This design was run with modified .lib files in place of the original ASAP7 PDK's. Gate delays, capacitances and power were changed (see the excerpt below), so these are not the results of the original ASAP7. The PDK's .lef, .gds and wire RC files are unchanged.

**src/rtl/rf_wb_arbiter_pkg.sv**
```systemverilog
// Shared definitions for the register-file writeback arbiter: default widths
// and the requester encoding used by the round-robin pointer.
package rf_wb_arbiter_pkg;

  localparam int DEF_DATA_W = 32;
  localparam int DEF_ADDR_W = 5;

  typedef enum logic {
    REQ_A = 1'b0,
    REQ_M = 1'b1
  } reqId_t;

endpackage

```
**src/rtl/rr_arb2.sv**
```systemverilog
// Two-way round-robin grant. The pointer records the last requester served,
// so on a tie the other side wins.
module rr_arb2
  import rf_wb_arbiter_pkg::*;
#(
  parameter bit PRIO_RST = 1'b0
) (
  input  logic Clk,
  input  logic Rst_n,
  input  logic Hold,
  input  logic aReq,
  input  logic mReq,
  output logic aGnt,
  output logic mGnt
);

  reqId_t lastGnt;

  // NOTE: every output gets a default first so no path leaves it unassigned (no latch).
  always_comb begin
    aGnt = 1'b0;
    mGnt = 1'b0;
    if (!Hold) begin
      if (aReq && mReq) begin
        if (lastGnt == REQ_A) mGnt = 1'b1;
        else                  aGnt = 1'b1;
      end else begin
        aGnt = aReq;
        mGnt = mReq;
      end
    end
  end

  // Reset loads the opposite of the favoured side so the favoured side wins the first tie.
  // NOTE: state is updated with non-blocking assignments only.
  always_ff @(posedge Clk or negedge Rst_n) begin
    if (!Rst_n)    lastGnt <= PRIO_RST ? REQ_A : REQ_M;
    else if (aGnt) lastGnt <= REQ_A;
    else if (mGnt) lastGnt <= REQ_M;
  end

endmodule

```
**src/rtl/rf_wb_arbiter.sv**
```systemverilog
// Shares the regfile write port between ALU (A) and load (M) writeback,
// registers the write and forwards the in-flight value to both read ports.
module rf_wb_arbiter
  import rf_wb_arbiter_pkg::*;
#(
  parameter int DATA_W   = DEF_DATA_W,
  parameter int ADDR_W   = DEF_ADDR_W,
  parameter bit ZERO_R0  = 1'b1,
  parameter bit PRIO_RST = 1'b0
) (
  input  logic              Clk,
  input  logic              Rst_n,
  input  logic              A_v,
  input  logic [ADDR_W-1:0] A_addr,
  input  logic [DATA_W-1:0] A_data,
  output logic              A_rdy,
  input  logic              M_v,
  input  logic [ADDR_W-1:0] M_addr,
  input  logic [DATA_W-1:0] M_data,
  output logic              M_rdy,
  input  logic              Hold,
  output logic [ADDR_W-1:0] Awr,
  output logic [DATA_W-1:0] Din,
  output logic              WrEn,
  input  logic [ADDR_W-1:0] Ard1,
  input  logic [ADDR_W-1:0] Ard2,
  output logic              Fwd1_v,
  output logic              Fwd2_v,
  output logic [DATA_W-1:0] Fwd_data,
  output logic              Busy1,
  output logic              Busy2
);

  logic              gntA;
  logic              gntM;
  logic [ADDR_W-1:0] selAddr;
  logic [DATA_W-1:0] selData;
  logic              r0Rd1;
  logic              r0Rd2;

  rr_arb2 #(.PRIO_RST(PRIO_RST)) uArb (
    .Clk  (Clk),
    .Rst_n(Rst_n),
    .Hold (Hold),
    .aReq (A_v),
    .mReq (M_v),
    .aGnt (gntA),
    .mGnt (gntM)
  );

  assign A_rdy   = gntA;
  assign M_rdy   = gntM;
  assign selAddr = gntM ? M_addr : A_addr;
  assign selData = gntM ? M_data : A_data;

  // Writes to r0 are accepted but never issued when r0 is hard-wired.
  always_ff @(posedge Clk or negedge Rst_n) begin
    if (!Rst_n) begin
      WrEn <= 1'b0;
      Awr  <= '0;
      Din  <= '0;
    end else begin
      WrEn <= (gntA || gntM) && !(ZERO_R0 && selAddr == '0);
      if (gntA || gntM) begin
        Awr <= selAddr;
        Din <= selData;
      end
    end
  end

  assign r0Rd1    = ZERO_R0 && Ard1 == '0;
  assign r0Rd2    = ZERO_R0 && Ard2 == '0;
  assign Fwd1_v   = WrEn && Ard1 == Awr && !r0Rd1;
  assign Fwd2_v   = WrEn && Ard2 == Awr && !r0Rd2;
  assign Fwd_data = Din;

  // A register is busy while a request targeting it waits in front of the arbiter.
  assign Busy1 = !r0Rd1 && ((A_v && !gntA && A_addr == Ard1) || (M_v && !gntM && M_addr == Ard1));
  assign Busy2 = !r0Rd2 && ((A_v && !gntA && A_addr == Ard2) || (M_v && !gntM && M_addr == Ard2));

endmodule

```
**config.mk**
```make
export PLATFORM = asap7
export DESIGN_NAME = rf_wb_arbiter
export DESIGN_NICKNAME = d
export VERILOG_FILES = /design/src/rtl/rf_wb_arbiter_pkg.sv /design/src/rtl/rr_arb2.sv /design/src/rtl/rf_wb_arbiter.sv
export SDC_FILE = /design/constraint.sdc
export NUM_CORES = 1
export LEC_CHECK = 0
export ABC_CLOCK_PERIOD_IN_PS = 808
export BUFFER_PORTS_ARGS = -buffer_cell BUFx2_ASAP7_75t_R
export CAP_MARGIN = 30
export CORE_MARGIN = 3
export CORE_UTILIZATION = 52
export CORNER = WC
export DETAILED_ROUTE_END_ITERATION = 6
export GPL_TIMING_DRIVEN = 0
export PLACE_DENSITY = 0.93
export SYNTH_ARGS = -nofsm -noshare
export SYNTH_HDL_FRONTEND = slang
export SYNTH_SLANG_ARGS = --single-unit
export WC_NLDM_LIB_FILES = /design/modified/asap7sc7p5t_AO_RVT_SS_nldm_211120.lib /design/modified/asap7sc7p5t_INVBUF_RVT_SS_nldm_220122.lib /design/modified/asap7sc7p5t_OA_RVT_SS_nldm_211120.lib /design/modified/asap7sc7p5t_SIMPLE_RVT_SS_nldm_211120.lib /design/modified/asap7sc7p5t_SEQ_RVT_SS_nldm_220123.lib
```
**constraint.sdc**
```tcl
# times in ps, capacitances in fF
create_clock -name Clk -period 808 [get_ports Clk]
set_clock_uncertainty 20 [all_clocks]
set_input_delay 40.4 -clock Clk [delete_from_list [all_inputs] [get_ports Clk]]
set_output_delay 40.4 -clock Clk [all_outputs]
set_load 1 [all_outputs]
```
**asap7_excerpts/config.mk**
```make
# Excerpt of asap7/config.mk
# The design's config.mk overrides what is set with ?=.
export DONT_USE_CELLS          = *x1p*_ASAP7* *xp*_ASAP7*
export DONT_USE_CELLS          += SDF* ICG*
export IO_PLACER_H             ?= M4
export IO_PLACER_V             ?= M5
export PLACE_DENSITY ?= 0.60
export MIN_ROUTING_LAYER       ?= M2
export MIN_CLK_ROUTING_LAYER   ?= M4
export MAX_ROUTING_LAYER       ?= M7
```
**asap7_excerpts/tech.lef**
```lef
# Excerpt of asap7/lef/asap7_tech_1x_201209.lef
LAYER M2
  TYPE ROUTING ;
  DIRECTION HORIZONTAL ;
  WIDTH 0.018 ;
  PITCH 0.045 0.036 ;
END M2
LAYER M3
  TYPE ROUTING ;
  DIRECTION VERTICAL ;
  PITCH 0.036 ;
  WIDTH 0.018 ;
END M3
LAYER M4
  TYPE ROUTING ;
  DIRECTION HORIZONTAL ;
  PITCH 0.048 ;
  WIDTH 0.024 ;
END M4
LAYER M5
  TYPE ROUTING ;
  DIRECTION VERTICAL ;
  PITCH 0.048 ;
  WIDTH 0.024 ;
END M5
LAYER M6
  TYPE ROUTING ;
  DIRECTION HORIZONTAL ;
  PITCH 0.064 ;
  WIDTH 0.032 ;
END M6
LAYER M7
  TYPE ROUTING ;
  DIRECTION VERTICAL ;
  PITCH 0.064 ;
  WIDTH 0.032 ;
  TYPE ROUTING ;
  DIRECTION VERTICAL ;
END M7
# Excerpt of asap7/lef/asap7sc7p5t_28_R_1x_220121a.lef
SITE asap7sc7p5t
  CLASS CORE ;
  SIZE 0.054 BY 0.270 ;
END asap7sc7p5t
```
**asap7_excerpts/setRC.tcl**
```tcl
# Excerpt of asap7/setRC.tcl
# kohm/um and fF/um, for estimates until the routed wires are extracted.
set_layer_rc -layer M2 -resistance 4.62311E-02 -capacitance 1.84542E-01
set_layer_rc -layer M3 -resistance 3.63251E-02 -capacitance 1.53955E-01
set_layer_rc -layer M4 -resistance 2.03083E-02 -capacitance 1.89434E-01
set_layer_rc -layer M5 -resistance 1.93005E-02 -capacitance 1.71593E-01
set_layer_rc -layer M6 -resistance 1.18619E-02 -capacitance 1.76146E-01
set_layer_rc -layer M7 -resistance 1.25311E-02 -capacitance 1.47030E-01
set_wire_rc -signal -resistance 3.23151E-02 -capacitance 1.73323E-01
set_wire_rc -clock -resistance 5.13971E-02 -capacitance 1.44549E-01
```
**asap7_excerpts/modified/cells.lib**
```liberty
/* modified .lib (not the original values) */
/* An excerpt, not the whole library; the values are the modified ones that the flow read. Cells:
   for some kinds of gate, the type with the most total area after synthesis (run 1). It also covers
   part of the worst setup path after layout (run 1). Delay tables are given for some arcs of that
   path, cut to the rows and columns near its slews and loads. Further tables are examples, with
   their first few index points only. Units and nominal conditions, the same in each file, are given
   once. Everything else is left out. */
/* /design/modified/asap7sc7p5t_AO_RVT_SS_nldm_211120.lib (modified) */
library (asap7sc7p5t_AO_RVT_SS_nldm_211120) {
  delay_model : table_lookup;
  capacitive_load_unit (1,ff);
  leakage_power_unit : "1pW";
  time_unit : "1ps";
  voltage_unit : "1V";
  nom_voltage : 0.63;
  lu_table_template (delay_template_7x7_x1) {
    variable_1 : input_net_transition;
    variable_2 : total_output_net_capacitance;
  }
  cell (AO211x2_ASAP7_75t_R) {
    area : 0.23328;
    pin (Y) {
      direction : output;
      function : "(A1 * A2) + (B) + (C)";
      timing () {
        related_pin : "A1";
        timing_sense : positive_unate;
        timing_type : combinational;
        cell_rise (delay_template_7x7_x1) {
          index_1 ("10, 20, 40");
          index_2 ("1.44, 2.88");
          values ( \
            "57.4472, 66.2852", \
            "61.8532, 70.6835", \
            "71.6966, 80.3743" \
          );
        }
      }
    }
    pin (A1) {
      direction : input;
      capacitance : 0.615787;
      rise_capacitance : 0.609172;
      fall_capacitance : 0.615787;
    }
    pin (A2) {
      direction : input;
      capacitance : 0.579604;
      rise_capacitance : 0.576312;
      fall_capacitance : 0.579604;
    }
    pin (B) {
      direction : input;
      capacitance : 0.560641;
      rise_capacitance : 0.554444;
      fall_capacitance : 0.560641;
    }
    pin (C) {
      direction : input;
      capacitance : 0.589642;
      rise_capacitance : 0.589642;
      fall_capacitance : 0.588133;
    }
  }
  cell (AO21x1_ASAP7_75t_R) {
    area : 0.08748;
    leakage_power () {
      value : 1212.63;
    }
    pin (Y) {
      direction : output;
      function : "(A1 * A2) + (B)";
    }
    pin (A1) {
      direction : input;
      capacitance : 0.375589;
      rise_capacitance : 0.375589;
      fall_capacitance : 0.370154;
    }
    pin (A2) {
      direction : input;
      capacitance : 0.385624;
      rise_capacitance : 0.38545;
      fall_capacitance : 0.385624;
    }
    pin (B) {
      direction : input;
      capacitance : 0.386273;
      rise_capacitance : 0.383499;
      fall_capacitance : 0.386273;
    }
  }
}
/* /design/modified/asap7sc7p5t_INVBUF_RVT_SS_nldm_220122.lib (modified) */
library (asap7sc7p5t_INVBUF_RVT_SS_nldm_211120) {
  lu_table_template (delay_template_7x7_x1) {
    variable_1 : input_net_transition;
    variable_2 : total_output_net_capacitance;
  }
  cell (BUFx2_ASAP7_75t_R) {
    area : 0.0729;
    leakage_power () {
      value : 2338.52;
    }
    pin (Y) {
      direction : output;
      function : "A";
      timing () {
        related_pin : "A";
        timing_sense : positive_unate;
        timing_type : combinational;
        cell_rise (delay_template_7x7_x1) {
          index_1 ("10, 20, 40, 80");
          index_2 ("1.44, 2.88, 5.76, 11.52");
          values ( \
            "26.5672, 31.9419, 41.5987, 60.55", \
            "30.196, 35.5221, 45.2883, 64.1653", \
            "37.069, 42.4159, 52.1911, 70.9834", \
            "47.3624, 52.8599, 62.7632, 81.688" \
          );
        }
      }
    }
    pin (A) {
      direction : input;
      capacitance : 0.37481;
      rise_capacitance : 0.37481;
      fall_capacitance : 0.374718;
    }
  }
  cell (INVx1_ASAP7_75t_R) {
    area : 0.04374;
    leakage_power () {
      value : 615.227;
    }
    pin (Y) {
      direction : output;
      function : "!A";
    }
    pin (A) {
      direction : input;
      capacitance : 0.399349;
      rise_capacitance : 0.399349;
      fall_capacitance : 0.398897;
    }
  }
  cell (INVx3_ASAP7_75t_R) {
    area : 0.0729;
    pin (Y) {
      direction : output;
      function : "!A";
      timing () {
        related_pin : "A";
        timing_sense : negative_unate;
        timing_type : combinational;
        cell_rise (delay_template_7x7_x1) {
          index_1 ("40, 80");
          index_2 ("1.44, 2.88, 5.76");
          values ( \
            "16.8408, 22.2398, 30.3679", \
            "21.9599, 29.4564, 40.9367" \
          );
        }
      }
    }
    pin (A) {
      direction : input;
      capacitance : 1.1331;
      rise_capacitance : 1.1331;
      fall_capacitance : 1.13146;
    }
  }
}
/* /design/modified/asap7sc7p5t_OA_RVT_SS_nldm_211120.lib (modified) */
library (asap7sc7p5t_OA_RVT_SS_nldm_211120) {
  lu_table_template (delay_template_7x7_x1) {
    variable_1 : input_net_transition;
    variable_2 : total_output_net_capacitance;
  }
  power_lut_template (power_template_7x7_x1) {
    variable_1 : input_transition_time;
    variable_2 : total_output_net_capacitance;
  }
  cell (OA21x2_ASAP7_75t_R) {
    area : 0.10206;
    leakage_power () {
      value : 2845.08;
    }
    pin (Y) {
      direction : output;
      function : "(A1 * B) + (A2 * B)";
      timing () {
        related_pin : "A2";
        timing_sense : positive_unate;
        timing_type : combinational;
        cell_rise (delay_template_7x7_x1) {
          index_1 ("10, 20, 40, 80");
          index_2 ("1.44, 2.88, 5.76");
          values ( \
            "26.4671, 31.4012, 40.0046", \
            "29.2607, 34.1447, 42.7321", \
            "34.6327, 39.4955, 48.0553", \
            "42.9339, 47.8838, 56.6262" \
          );
        }
      }
      internal_power () {
        related_pin : "B";
        when : "(!A1 * A2)";
        rise_power (power_template_7x7_x1) {
          index_1 ("5, 10, 20");
          index_2 ("1.44, 2.88");
          values ( \
            "0.185833, 0.193996", \
            "0.183233, 0.191109", \
            "0.178841, 0.185973" \
          );
        }
      }
    }
    pin (A1) {
      direction : input;
      capacitance : 0.441184;
      rise_capacitance : 0.437165;
      fall_capacitance : 0.441184;
    }
    pin (A2) {
      direction : input;
      capacitance : 0.466915;
      rise_capacitance : 0.466915;
      fall_capacitance : 0.466245;
    }
    pin (B) {
      direction : input;
      capacitance : 0.457183;
      rise_capacitance : 0.457183;
      fall_capacitance : 0.45197;
    }
  }
}
/* /design/modified/asap7sc7p5t_SIMPLE_RVT_SS_nldm_211120.lib (modified) */
library (asap7sc7p5t_SIMPLE_RVT_SS_nldm_211120) {
  lu_table_template (delay_template_7x7_x1) {
    variable_1 : input_net_transition;
    variable_2 : total_output_net_capacitance;
  }
  power_lut_template (power_template_7x7_x1) {
    variable_1 : input_transition_time;
    variable_2 : total_output_net_capacitance;
  }
  cell (AND2x2_ASAP7_75t_R) {
    area : 0.08748;
    leakage_power () {
      value : 2393.97;
    }
    pin (Y) {
      direction : output;
      function : "(A * B)";
      internal_power () {
        related_pin : "B";
        rise_power (power_template_7x7_x1) {
          index_1 ("5, 10");
          index_2 ("1.44, 2.88");
          values ( \
            "0.154121, 0.160837", \
            "0.152236, 0.158507" \
          );
        }
      }
    }
    pin (A) {
      direction : input;
      capacitance : 0.308772;
      rise_capacitance : 0.308772;
      fall_capacitance : 0.301636;
    }
    pin (B) {
      direction : input;
      capacitance : 0.338368;
      rise_capacitance : 0.338023;
      fall_capacitance : 0.338368;
    }
  }
  cell (AND4x1_ASAP7_75t_R) {
    area : 0.10206;
    pin (Y) {
      direction : output;
      function : "(A * B * C * D)";
      timing () {
        related_pin : "B";
        timing_sense : positive_unate;
        timing_type : combinational;
        cell_rise (delay_template_7x7_x1) {
          index_1 ("20, 40, 80");
          index_2 ("0.72, 1.44");
          values ( \
            "60.161, 69.0633", \
            "66.6283, 75.3257", \
            "77.7126, 86.7432" \
          );
        }
      }
    }
    pin (A) {
      direction : input;
      capacitance : 0.381612;
      rise_capacitance : 0.381158;
      fall_capacitance : 0.381612;
    }
    pin (B) {
      direction : input;
      capacitance : 0.352549;
      rise_capacitance : 0.352549;
      fall_capacitance : 0.346471;
    }
    pin (C) {
      direction : input;
      capacitance : 0.350043;
      rise_capacitance : 0.350043;
      fall_capacitance : 0.342908;
    }
    pin (D) {
      direction : input;
      capacitance : 0.363272;
      rise_capacitance : 0.363272;
      fall_capacitance : 0.355213;
    }
  }
  cell (NAND2x1_ASAP7_75t_R) {
    area : 0.08748;
    leakage_power () {
      value : 815.92;
    }
    pin (Y) {
      direction : output;
      function : "(!A) + (!B)";
      timing () {
        related_pin : "A";
        timing_sense : negative_unate;
        timing_type : combinational;
        cell_rise (delay_template_7x7_x1) {
          index_1 ("5, 10, 20");
          index_2 ("0.72, 1.44, 2.88");
          values ( \
            "11.926, 15.7076, 23.1114", \
            "13.236, 17.05, 24.4845", \
            "16.0545, 19.8454, 27.2802" \
          );
        }
      }
    }
    pin (A) {
      direction : input;
      capacitance : 0.91565;
      rise_capacitance : 0.91565;
      fall_capacitance : 0.883496;
    }
    pin (B) {
      direction : input;
      capacitance : 0.9152;
      rise_capacitance : 0.915108;
      fall_capacitance : 0.9152;
    }
  }
  cell (OR3x1_ASAP7_75t_R) {
    area : 0.08748;
    leakage_power () {
      value : 961.392;
    }
    pin (Y) {
      direction : output;
      function : "(A) + (B) + (C)";
      timing () {
        related_pin : "A";
        timing_sense : positive_unate;
        timing_type : combinational;
        cell_rise (delay_template_7x7_x1) {
          index_1 ("5, 10, 20");
          index_2 ("0.72, 1.44");
          values ( \
            "23.486, 29.4358", \
            "25.6151, 31.5942", \
            "29.8612, 35.8086" \
          );
        }
      }
    }
    pin (A) {
      direction : input;
      capacitance : 0.532704;
      rise_capacitance : 0.532704;
      fall_capacitance : 0.531986;
    }
    pin (B) {
      direction : input;
      capacitance : 0.495576;
      rise_capacitance : 0.48918;
      fall_capacitance : 0.495576;
    }
    pin (C) {
      direction : input;
      capacitance : 0.496081;
      rise_capacitance : 0.487415;
      fall_capacitance : 0.496081;
    }
  }
  cell (TIEHIx1_ASAP7_75t_R) {
    area : 0.04374;
    leakage_power () {
      value : 0.981812;
    }
    pin (H) {
      direction : output;
      function : "1";
    }
  }
  cell (XNOR2x2_ASAP7_75t_R) {
    area : 0.16038;
    leakage_power () {
      value : 3771.95;
    }
    pin (Y) {
      direction : output;
      function : "(A * B) + (!A * !B)";
      timing () {
        related_pin : "A";
        timing_sense : positive_unate;
        timing_type : combinational;
        when : "B";
        cell_rise (delay_template_7x7_x1) {
          index_1 ("5, 10, 20");
          index_2 ("1.44, 2.88");
          values ( \
            "32.5482, 38.5549", \
            "33.8989, 39.9078", \
            "36.5612, 42.5591" \
          );
        }
      }
    }
    pin (A) {
      direction : input;
      capacitance : 0.658599;
      rise_capacitance : 0.658005;
      fall_capacitance : 0.658599;
    }
    pin (B) {
      direction : input;
      capacitance : 0.626917;
      rise_capacitance : 0.626917;
      fall_capacitance : 0.564763;
    }
  }
}
/* /design/modified/asap7sc7p5t_SEQ_RVT_SS_nldm_220123.lib (modified) */
library (asap7sc7p5t_SEQ_RVT_SS_nldm_220123) {
  lu_table_template (delay_template_7x7) {
    variable_1 : input_net_transition;
    variable_2 : total_output_net_capacitance;
  }
  power_lut_template (passive_power_template_7x1) {
    variable_1 : input_transition_time;
  }
  cell (DFFASRHQNx1_ASAP7_75t_R) {
    area : 0.37908;
    leakage_power () {
      value : 4605.05;
    }
    pin (QN) {
      direction : output;
      function : "IQN";
      timing () {
        related_pin : "CLK";
        timing_sense : non_unate;
        timing_type : rising_edge;
        cell_fall (delay_template_7x7) {
          index_1 ("40, 80");
          index_2 ("1.44, 2.88, 5.76");
          values ( \
            "138.902, 158.232, 186.154", \
            "153.933, 173.264, 201.215" \
          );
        }
      }
    }
    pin (CLK) {
      direction : input;
      capacitance : 0.325487;
      rise_capacitance : 0.325487;
      fall_capacitance : 0.325047;
      internal_power () {
        when : "(!D * !RESETN * !SETN * !QN)";
        rise_power (passive_power_template_7x1) {
          index_1 ("5, 10");
          values ( \
            "0.297175, 0.294974" \
          );
        }
      }
    }
    pin (D) {
      direction : input;
      capacitance : 0.395858;
      rise_capacitance : 0.395858;
      fall_capacitance : 0.39127;
    }
    pin (RESETN) {
      direction : input;
      capacitance : 0.528019;
      rise_capacitance : 0.528019;
      fall_capacitance : 0.525799;
    }
    pin (SETN) {
      direction : input;
      capacitance : 0.769807;
      rise_capacitance : 0.769807;
      fall_capacitance : 0.769425;
    }
    ff (IQN,IQNN) {
      clear : "!SETN";
      clocked_on : "CLK";
      next_state : "!D";
      preset : "!RESETN";
    }
  }
}
```
# results with the modified .lib
# The excerpt's cells in the synthesized netlist (run 1)
# synth_cell_usage
cell	n	area_um2
DFFASRHQNx1	39	14.784
AND2x2	67	5.861
OA21x2	42	4.287
BUFx2	49	3.572
OR3x1	37	3.237
XNOR2x2	20	3.208
INVx1	40	1.750
AND4x1	10	1.021
AO21x1	4	0.350
AO211x2	1	0.233
NAND2x1	1	0.087
INVx3	1	0.073
TIEHIx1	1	0.044
types not in the excerpt (9)	29	4.039
all cells	341	42.544

# Worst setup path after layout (run 1), arc by arc
# With extracted wires. A load is pins plus wire; the timer also models wire resistance, so a delay can differ from the table's value at that load.
# layout_launch
path_type	register -> output
launch_clock_arrival_ps	72.0
# layout_path_arcs
cell	pins	edges	wire_delay_in_ps	in_slew_ps	load_fF	arc_delay_ps	t_out_ps
DFFASRHQNx1	CLK to QN	rise to fall	0.0	46.1	2.42	154.3	226.4
INVx3	A to Y	fall to rise	0.1	76.1	1.68	22.6	249.1
AO211x2	A1 to Y	rise to rise	0.1	27.7	2.75	73.5	322.8
BUFx2	A to Y	rise to rise	0.1	42.7	6.01	53.4	376.3
AND4x1	B to Y	rise to rise	0.6	50.4	0.55	67.4	444.3
OA21x2	A2 to Y	rise to rise	0.0	27.9	0.49	28.2	472.5
BUFx2	A to Y	rise to rise	0.0	10.9	1.46	26.9	499.4
# layout_capture
arrival_ps	499.6
required_time_ps	747.6
setup_slack_ps	248.0

# results with the modified .lib
==> results.txt, run 1 <==
Status - completed
Routed WL per cell - 2.30 µm
Crit-path max FO - 10
Clock Tree Buf Depth - 2
Multi-input logic area - 21.8 µm²
Final HPWL DP - 1220 µm
P&R area growth vs syn - 39.2%
GRT Util Overall - 7.31%
Fin area - 59.2 µm²
Die width - 15.0 µm
Final RePlAce weighted congestion - 0.535
Fin crit period - 560 ps
Max Freq - 1.79 GHz
Worst Path Required - 748 ps
Slew headroom - 34.7%
Most frequent cells after synthesis - AND2x2 (67), BUFx2 (49), OA21x2 (42)
Via Count - 3809
Worst R2R End - Din[24]$_DFFE_PN0P_
Post-DRT Antenna Nets - 0
Synthesis warning total - 1
Area contributors post-synth - DFFASRHQNx1 (35%), AND2x2 (14%), OA21x2 (10%)
Cell count after synthesis - 341
PwrDens - 2600 nW/µm²
Vias in the first global route - 3662
Hold Slack - 12.6 ps
Total gr overflow - 0
DP Area - 58.0 µm²
ANT cells - 0
Setup TNS - 0 ps
CTS tree - done
Syn avg cell area - 0.125 µm²
Post-CTS Setup Repair Bufs - 0
Crit path top cell by count - BUFx2
Slowest cell on crit path - DFFASRHQNx1
Post-CTS Resized - 0
Crit Path Category - reg -> out
Die ar. - 226 µm²
RSZ-0062 raised after global routing - false
Hold path endpoint - Awr[4]$_DFFE_PN0P_
FF+latch count, synth - 39
Reg2Reg Setup Slack - 339 ps
Mapped Area - 42.5 µm²
# Max-Cap Violations - 0
CTS H-tree depth - 2
Post-synth ARST share - 100%
Cts bufs inserted - 5
Synth area leader - DFFASRHQNx1
Reg2reg path depth - 8
Standard-cell rows - 32
Hold crit path type - in -> reg
Worst hold start - A_addr[4]
Starting Density - 54.6%
CP peak stage delay - 154 ps
Crit path launch type - register
Pleak - 0.739 µW
Core Area - 77.9 µm²
Vias per inst - 6.13
Fin. Hold Viols - 0
Count leader, synth - AND2x2
Worst Path Arrival - 500 ps
Worst vdd ir - 956 µV
DRT iter0 DRCs - 78
Share of layout cells above drive strength 1 - 68.4%
NumNets Final - 645
Global-route wire length before repair - 2080 µm
Crit share post-route - 69.3%
Clk root buf - BUFx2
Post-Route WL - 1430 µm
Worst-margin pin slew - 209 ps
Post-synthesis sequential area ratio - 34.7%
Drt pass-1 iters - 2
Crit-path cells - INVx3, AO211x2, BUFx2, AND4x1, OA21x2, BUFx2
Clock insertion delay at the later pin of the skew report - 72 ps
Synth top area share - 34.7%
Largest net degree at the start of global routing - 39
PnR Total Power - 154 µW
Reg clk slew, reported paths - 47 ps
IO Pins - 165
Clock sinks - 39
Number of hold buffers added after CTS - 6
Die height - 15.0 µm
Slew Viols, Final - 0
Primary FF master, synth - DFFASRHQNx1
Origin of the critical flop-to-flop path - uArb.lastGnt$_DFFE_PN1P_
FF/Latch Area - 14.8 µm²
WHS Path Cells - 3
I/O Buffers - 164
Setup crit end kind - output pin
DRC viols - 0
Final setup fails - 0
Fillcell total - 393
Synth cell types - 22
## state kept, by name, summed over array words and instances, names as in the netlist
signal,count
Din,32
Awr,5
WrEn,1
uArb.lastGnt,1
## report_power, final
| part | total [µW] | switching (µW) | internal [µW] |
|---|---|---|---|
| Combinational | 65.6 | 24.0 | 41.0 |
| Sequential | 67.6 | 2.18 | 65.3 |
| Clock | 20.8 | 12.4 | 8.44 |
| Total | 154 | 38.6 | 115 |
## cell usage in the layout (no fill, tap or decap)
cell,synthesis,final
AND3x1,2,2
OR3x1,37,37
BUFx10,0,1
AO21x1,4,4
AND2x2,67,67
BUFx6f,1,1
BUFx2,49,224
INVx3,1,2
AND4x1,10,10
OR4x1,1,1
INVx5,0,1
DFFASRHQNx1,39,39
BUFx12f,1,1
NAND2x1,1,1
TIEHIx1,1,39
XOR2x2,10,10
OA211x2,1,1
INVx2,2,2
OA21x2,42,42
AND2x4,8,8
OR5x1,3,3
INVx1,40,40
XNOR2x2,20,20
AO211x2,1,1
## cell type report
class                   count  share of cell area (%)
flip-flops and latches     39                    25.0
well taps                  64                    3.15
clock inverters             2                   0.295
inverters                  43                    3.28
tie cells                  39                    2.88
repair buffers            170                    20.9
plain buffers              51                    6.72
multi-input cells         207                    36.8
clock buffers               6                   0.960
## how the worst max path moves through the flow
stage | start | end | cells past startpoint
2_1_floorplan | uArb.lastGnt$_DFFE_PN1P_ | Din[22]$_DFFE_PN0P_ | 8
3_3_place_gp | uArb.lastGnt$_DFFE_PN1P_ | Busy2 | 6
3_5_place_dp | uArb.lastGnt$_DFFE_PN1P_ | Busy1 | 6
4_1_cts | uArb.lastGnt$_DFFE_PN1P_ | Busy1 | 6
5_1_grt | uArb.lastGnt$_DFFE_PN1P_ | Busy2 | 6
6_report | uArb.lastGnt$_DFFE_PN1P_ | Busy2 | 6
## layer usage
metal,part of all wire (%),wire length [µm],vias up,GRT usage (%)
M6,0,0,0,0
M3,38,549,320,12.0
M7,0,0,-,0
M1,-,-,1438,-
M5,15,217,0,6.85
M4,16,231,108,5.28
M2,30,430,1943,12.7
## metrics by stage
step,std cells,util (%),worst slack (ps)
2_1_floorplan,379,-,369
6_report,621,76.0,248
3_3_place_gp,607,74.5,350
5_1_grt,621,76.0,230
3_5_place_dp,607,74.5,340
4_1_cts,621,76.0,249
## critical path: cells and delay by family (launching register included)
kind	cells	cell delay, ps
flip-flops	1	154
buffers and inverters	3	103
AO/OA/AOI/OAI	2	102
AND/OR/NAND/NOR	1	67
## cells by family after synthesis
group           Yosys count  share of synthesized area [%]
buf+inv                  94                           13.9
simple gates            129                           28.2
compound gates           48                           11.7
flops                    39                           34.7
other cells               1                          0.103
xor+xnor                 30                           11.3
Note: power is estimated with default switching activity, not from simulation.
==> inputs of run 2 (changes only) <==
--- a/config.mk
+++ b/config.mk
@@ -5,15 +5,15 @@
 export SDC_FILE = /design/constraint.sdc
 export NUM_CORES = 1
 export LEC_CHECK = 0
-export ABC_CLOCK_PERIOD_IN_PS = 808
+export ABC_CLOCK_PERIOD_IN_PS = 490
 export BUFFER_PORTS_ARGS = -buffer_cell BUFx2_ASAP7_75t_R
 export CAP_MARGIN = 30
 export CORE_MARGIN = 3
-export CORE_UTILIZATION = 52
+export CORE_UTILIZATION = 44
 export CORNER = WC
 export DETAILED_ROUTE_END_ITERATION = 6
 export GPL_TIMING_DRIVEN = 0
-export PLACE_DENSITY = 0.93
+export PLACE_DENSITY = 0.85
 export SYNTH_ARGS = -nofsm -noshare
 export SYNTH_HDL_FRONTEND = slang
 export SYNTH_SLANG_ARGS = --single-unit
==> constraint.sdc (replaced) <==
# times in ps, capacitances in fF
create_clock -name Clk -period 490 [get_ports Clk]
set_clock_uncertainty 20 [all_clocks]
set_input_delay 24.5 -clock Clk [delete_from_list [all_inputs] [get_ports Clk]]
set_output_delay 24.5 -clock Clk [all_outputs]
set_load 1 [all_outputs]
# results with the modified .lib
==> results.txt, run 2 (synthesized netlist as in run 1, its figures left out) <==
I/O Buffers - 164
Fin crit period - 503 ps
CTS tree - done
Largest net degree at the start of global routing - 39
Largest registers - Din (32), Awr (5)
Final RePlAce weighted congestion - 0.540
Crit path launch type - register
Sequential cell fraction of total power - 41.0%
Vias in the first global route - 3651
Die ar. - 251 µm²
Max reg flops - 32
Post-DRT Antenna Nets - 0
Clock sinks - 39
CP peak stage delay - 155 ps
P_sw - 63.6 µW
Pleak - 0.827 µW
Clock Tree Buf Depth - 2
Drt pass-1 iters - 2
Switching Fraction - 23.4%
Family with the most delay on the worst path - flip-flops
Crit Path Category - reg -> out
Most frequent cells in the layout - BUFx2 (216), AND2x2 (64), OA21x2 (42)
Fin. Hold Viols - 0
RSZ-0062 raised after global routing - true
Most common library cell in the layout ignoring fill and taps - BUFx2
Combinational share of power - 42.1%
Non-Filler Instances - 636
Crit path top cell by count - BUFx6f
Share of layout cells above drive strength 1 - 68.9%
Hold Slack - 11.2 ps
Biggest register - Din
Setup TNS - -32.7 ps
ANT cells - 0
Crit share post-route - 103%
Slew Viols, Final - 0
Standard-cell rows - 35
Int Pwr - 207 µW
Worst-margin pin slew - 209 ps
Fin area - 61.8 µm²
DRC viols - 0
Worst vdd ir - 1650 µV
PnR Total Power - 271 µW
Crit-path max FO - 3
Starting Density - 46.1%
Failing checks - negative setup slack
Core Area - 92.4 µm²
Clock insertion delay at the later pin of the skew report - 71 ps
Inst Count DP - 613
Final worst setup slack - -13.3 ps
GRT Util Overall - 6.62%
CTS H-tree depth - 2
Worst Path Arrival - 459 ps
Routed WL per cell - 2.27 µm
PwrDens - 4390 nW/µm²
Worst Path Required - 446 ps
Die width - 15.8 µm
# Max-Cap Violations - 0
IO Pins - 165
Vias per inst - 5.96
P&R area growth vs syn - 45.4%
Die height - 15.8 µm
DRT iter0 DRCs - 121
Reg2Reg Setup Slack - 8 ps
Setup crit end kind - output pin
Hold crit path type - in -> async
CP bufs+invs - 3
Crit-path cells - INVx3, AO211x2, BUFx6f, AND4x1, OA21x2, BUFx6f
Final HPWL DP - 1220 µm
Max Freq - 1.99 GHz
Total gr overflow - 0
NumNets Final - 654
DP Area - 58.2 µm²
Reg clk slew, reported paths - 44 ps
Post-Route WL - 1450 µm
Global-route wire length before repair - 2060 µm
Power share of the clock group - 17.0%
Status - complete, but fails checks
Final setup fails - 4
Slew headroom - 34.6%
Clk root buf - BUFx2
Cts bufs inserted - 5
Via Count - 3792
Slowest cell on crit path - DFFASRHQNx1
-- run 2: metal layers --
metal  global-route usage (%)  routed length [µm]
M7                          0                   0
M6                          0                   0
M5                       5.29                 207
M4                       4.65                 228
M3                       11.8                 589
M2                       11.3                 420
-- run 2: cell type report --
| class | count | area [µm²] |
|---|---|---|
| fill | 532 | 30.5 |
| multi-input combinational | 207 | 22.0 |
| sequential | 39 | 14.8 |
| timing repair buffer | 181 | 14.2 |
| buffer | 49 | 4.05 |
| tap | 70 | 2.04 |
| inverter | 43 | 1.98 |
| tie | 39 | 1.71 |
| clock buffer | 8 | 1.08 |
-- run 2: worst paths after layout --
path                                                from                        to  cells after the start
worst max-delay path            uArb.lastGnt$_DFFE_PN1P_                     Busy1                      6
worst min register to register       Din[29]$_DFFE_PN0P_       Din[29]$_DFFE_PN0P_                      2
worst min-delay path                               Rst_n  uArb.lastGnt$_DFFE_PN1P_                      6
max in group asynchronous                          Rst_n       Din[22]$_DFFE_PN0P_                      6
worst max register to register  uArb.lastGnt$_DFFE_PN1P_       Din[13]$_DFFE_PN0P_                      8
min in group Clk                                     M_v  uArb.lastGnt$_DFFE_PN1P_                      3
-- run 2: through the flow --
stage	util [%]	setup slack, ps
4_1_cts	66.0	-15.9
2_1_floorplan	-	51.3
5_1_grt	67.0	-30.2
3_5_place_dp	63.0	19.0
6_report	67.0	-13.3
3_3_place_gp	63.0	20.6
-- run 2: worst min-delay path, cell delays in order --
cell,delay (ps)
BUFx2,19
BUFx2,23
BUFx2,23
BUFx2,23
BUFx2,25
BUFx2,31
-- run 2: power groups by stage --
stage	logic, µW	clock network [µW]	registers, µW
floorplan	71.8	0	113
global placement	107	0	114
detailed placement	108	0	114
CTS	113	46.4	111
global route	121	48.6	112
finish	114	46.0	111
-- run 2: what timing repair did --
item,4_1_cts,5_1_grt
gates cloned,0,2
setup endpoints to repair,5,9
gates resized for setup,12,12
setup buffers,7,1
hold buffers,7,0
pin swaps,9,4
hold endpoints to repair,41,0
==> inputs of run 3 (changes only) <==
--- a/config.mk
+++ b/config.mk
@@ -5,15 +5,15 @@
 export SDC_FILE = /design/constraint.sdc
 export NUM_CORES = 1
 export LEC_CHECK = 0
-export ABC_CLOCK_PERIOD_IN_PS = 490
+export ABC_CLOCK_PERIOD_IN_PS = 470
 export BUFFER_PORTS_ARGS = -buffer_cell BUFx2_ASAP7_75t_R
 export CAP_MARGIN = 30
 export CORE_MARGIN = 3
-export CORE_UTILIZATION = 44
+export CORE_UTILIZATION = 48
 export CORNER = WC
 export DETAILED_ROUTE_END_ITERATION = 6
 export GPL_TIMING_DRIVEN = 0
-export PLACE_DENSITY = 0.85
+export PLACE_DENSITY = 0.87
 export SYNTH_ARGS = -nofsm -noshare
 export SYNTH_HDL_FRONTEND = slang
 export SYNTH_SLANG_ARGS = --single-unit
==> constraint.sdc (replaced) <==
# times in ps, capacitances in fF
create_clock -name Clk -period 470 [get_ports Clk]
set_clock_uncertainty 20 [all_clocks]
set_input_delay 23.5 -clock Clk [delete_from_list [all_inputs] [get_ports Clk]]
set_output_delay 23.5 -clock Clk [all_outputs]
set_load 1 [all_outputs]
# results with the modified .lib
==> results.txt, run 3 (synthesized netlist as in run 1, its figures left out) <==
Fin area - 61.8 µm²
Max reg flops - 32
DRC viols - 0
Crit Path Category - reg -> out
Hold crit path type - in -> async
Switching Fraction - 24.5%
Post-Route WL - 1510 µm
NumNets Final - 652
# Max-Cap Violations - 0
Fin. Hold Viols - 0
IO Pins - 165
RSZ-0062 raised after global routing - true
DP Area - 58.1 µm²
CTS H-tree depth - 2
Top Layer Used - M5
Clock Tree Buf Depth - 2
Crit-path max FO - 3
Reg clk slew, reported paths - 41 ps
P&R area growth vs syn - 45.3%
Worst vdd ir - 1460 µV
M4 wire len - 238 µm
Failing checks - negative setup slack
Starting Density - 51.1%
Worst-margin pin slew - 210 ps
Slew headroom - 34.3%
Clock insertion delay at the later pin of the skew report - 70 ps
Status - complete, but fails checks
Vias per inst - 6.10
Crit share post-route - 104%
Final worst setup slack - -17.6 ps
Global-route wire length before repair - 2180 µm
Final core occ - 74.3%
Final setup fails - 7
Setup Slack @ Placement - 10.6 ps
Pleak - 0.841 µW
Sequential cell fraction of total power - 43.0%
Die width - 15.4 µm
DRT iter0 DRCs - 39
Vias in the first global route - 3693
Final RePlAce weighted congestion - 0.540
Final HPWL DP - 1250 µm
Fillcell total - 443
Power share of the clock group - 12.7%
Routed WL per cell - 2.40 µm
Worst Path Required - 427 ps
Most common library cell in the layout ignoring fill and taps - BUFx2
Crit path launch type - register
Share of layout cells above drive strength 1 - 68.8%
I/O Buffers - 164
Combinational share of power - 44.3%
Core Area - 83.2 µm²
Standard-cell rows - 33
CTS tree - done
Largest net degree at the start of global routing - 39
Clock sinks - 39
Max Freq - 2.05 GHz
Total gr overflow - 0
Largest registers - Din (32), Awr (5)
Fin crit period - 488 ps
Via Count - 3844
Die ar. - 238 µm²
GRT Util Overall - 7.31%
ANT cells - 0
Hold Slack - 9.29 ps
M3 WL - 588 µm
Setup crit end kind - output pin
Most frequent cells in the layout - BUFx2 (214), AND2x2 (57), OA21x2 (42)
Post-DRT Antenna Nets - 0
Wl on M2 - 471 µm
Worst Path Arrival - 444 ps
Int Pwr - 203 µW
Cts bufs inserted - 5
Biggest register - Din
P_sw - 66.1 µW
Drt pass-1 iters - 2
PwrDens - 4370 nW/µm²
Slew Viols, Final - 0
Die height - 15.4 µm
Clk root buf - BUFx2
PnR Total Power - 270 µW
-- run 3: cell types whose count changed in the layout (fill, tap and decap cells not counted) --
cell and change:
AND2x2 -7, AND2x4 +7, BUFx12f +2, BUFx2 -2, BUFx24 -1, BUFx3 +3
BUFx4f -2, BUFx6f -2
-- run 3: cell type report --
class                   instances  area [µm²]  area share (%)
multi-input cells             207        22.4            36.2
tie cells                      39        1.71            2.76
clock buffers                   8       0.714            1.16
repair buffers                179        14.2            23.0
flip-flops and latches         39        14.8            23.9
plain buffers                  49        4.10            6.63
well taps                      66        1.92            3.11
inverters                      43        1.98            3.21
-- run 3: stage by stage --
| stage | TNS [ps] | std cells |
|---|---|---|
| 2_1_floorplan | 0 | 379 |
| 3_3_place_gp | 0 | 609 |
| 3_5_place_dp | 0 | 609 |
| 4_1_cts | -53.3 | 629 |
| 5_1_grt | -184 | 630 |
| 6_report | -67.2 | 630 |
-- run 3: per-layer routing --
metal / global-route usage, % / vias up
M4: 4.96 / 103
M7: 0 / -
M1: - / 1452
M3: 12.0 / 324
M2: 13.1 / 1965
M5: 6.45 / 0
M6: 0 / 0
-- run 3: worst paths after layout --
kind,start,end,slack [ps],cells past startpoint
max,uArb.lastGnt$_DFFE_PN1P_,Busy1,-18,6
min,Rst_n,uArb.lastGnt$_DFFE_PN1P_,9,6
min reg2reg,Din[4]$_DFFE_PN0P_,Din[4]$_DFFE_PN0P_,99,2
min in group Clk,A_data[4],Din[4]$_DFFE_PN0P_,21,4
max reg2reg,uArb.lastGnt$_DFFE_PN1P_,Awr[4]$_DFFE_PN0P_,-5,9
max in group asynchronous,Rst_n,Awr[2]$_DFFE_PN0P_,308,6
-- run 3: repair_timing --
action / in CTS / in global routing
resized for setup: 15 / 21
endpoints found under the hold margin: 41 / 0
cloned: 1 / 0
hold buffers: 7 / 0
setup buffers: 6 / 1
setup endpoints to repair: 5 / 43
pin swaps: 8 / 16
-- run 3: critical path, stage by stage (launching register included) --
cell and delay (ps):
DFFASRHQNx1 149, INVx3 22, AO211x2 64, BUFx6f 30, AND4x1 56, OA21x2 30, BUFx6f 22
-- run 3: power groups by stage --
| stage | clock [µW] | sequential (µW) | combinational (µW) |
|---|---|---|---|
| 3_5_place_dp | 0 | 119 | 113 |
| 6_report | 34.3 | 116 | 120 |
| 3_3_place_gp | 0 | 119 | 111 |
| 2_1_floorplan | 0 | 118 | 74.9 |
| 5_1_grt | 37.3 | 117 | 127 |
| 4_1_cts | 34.9 | 116 | 118 |
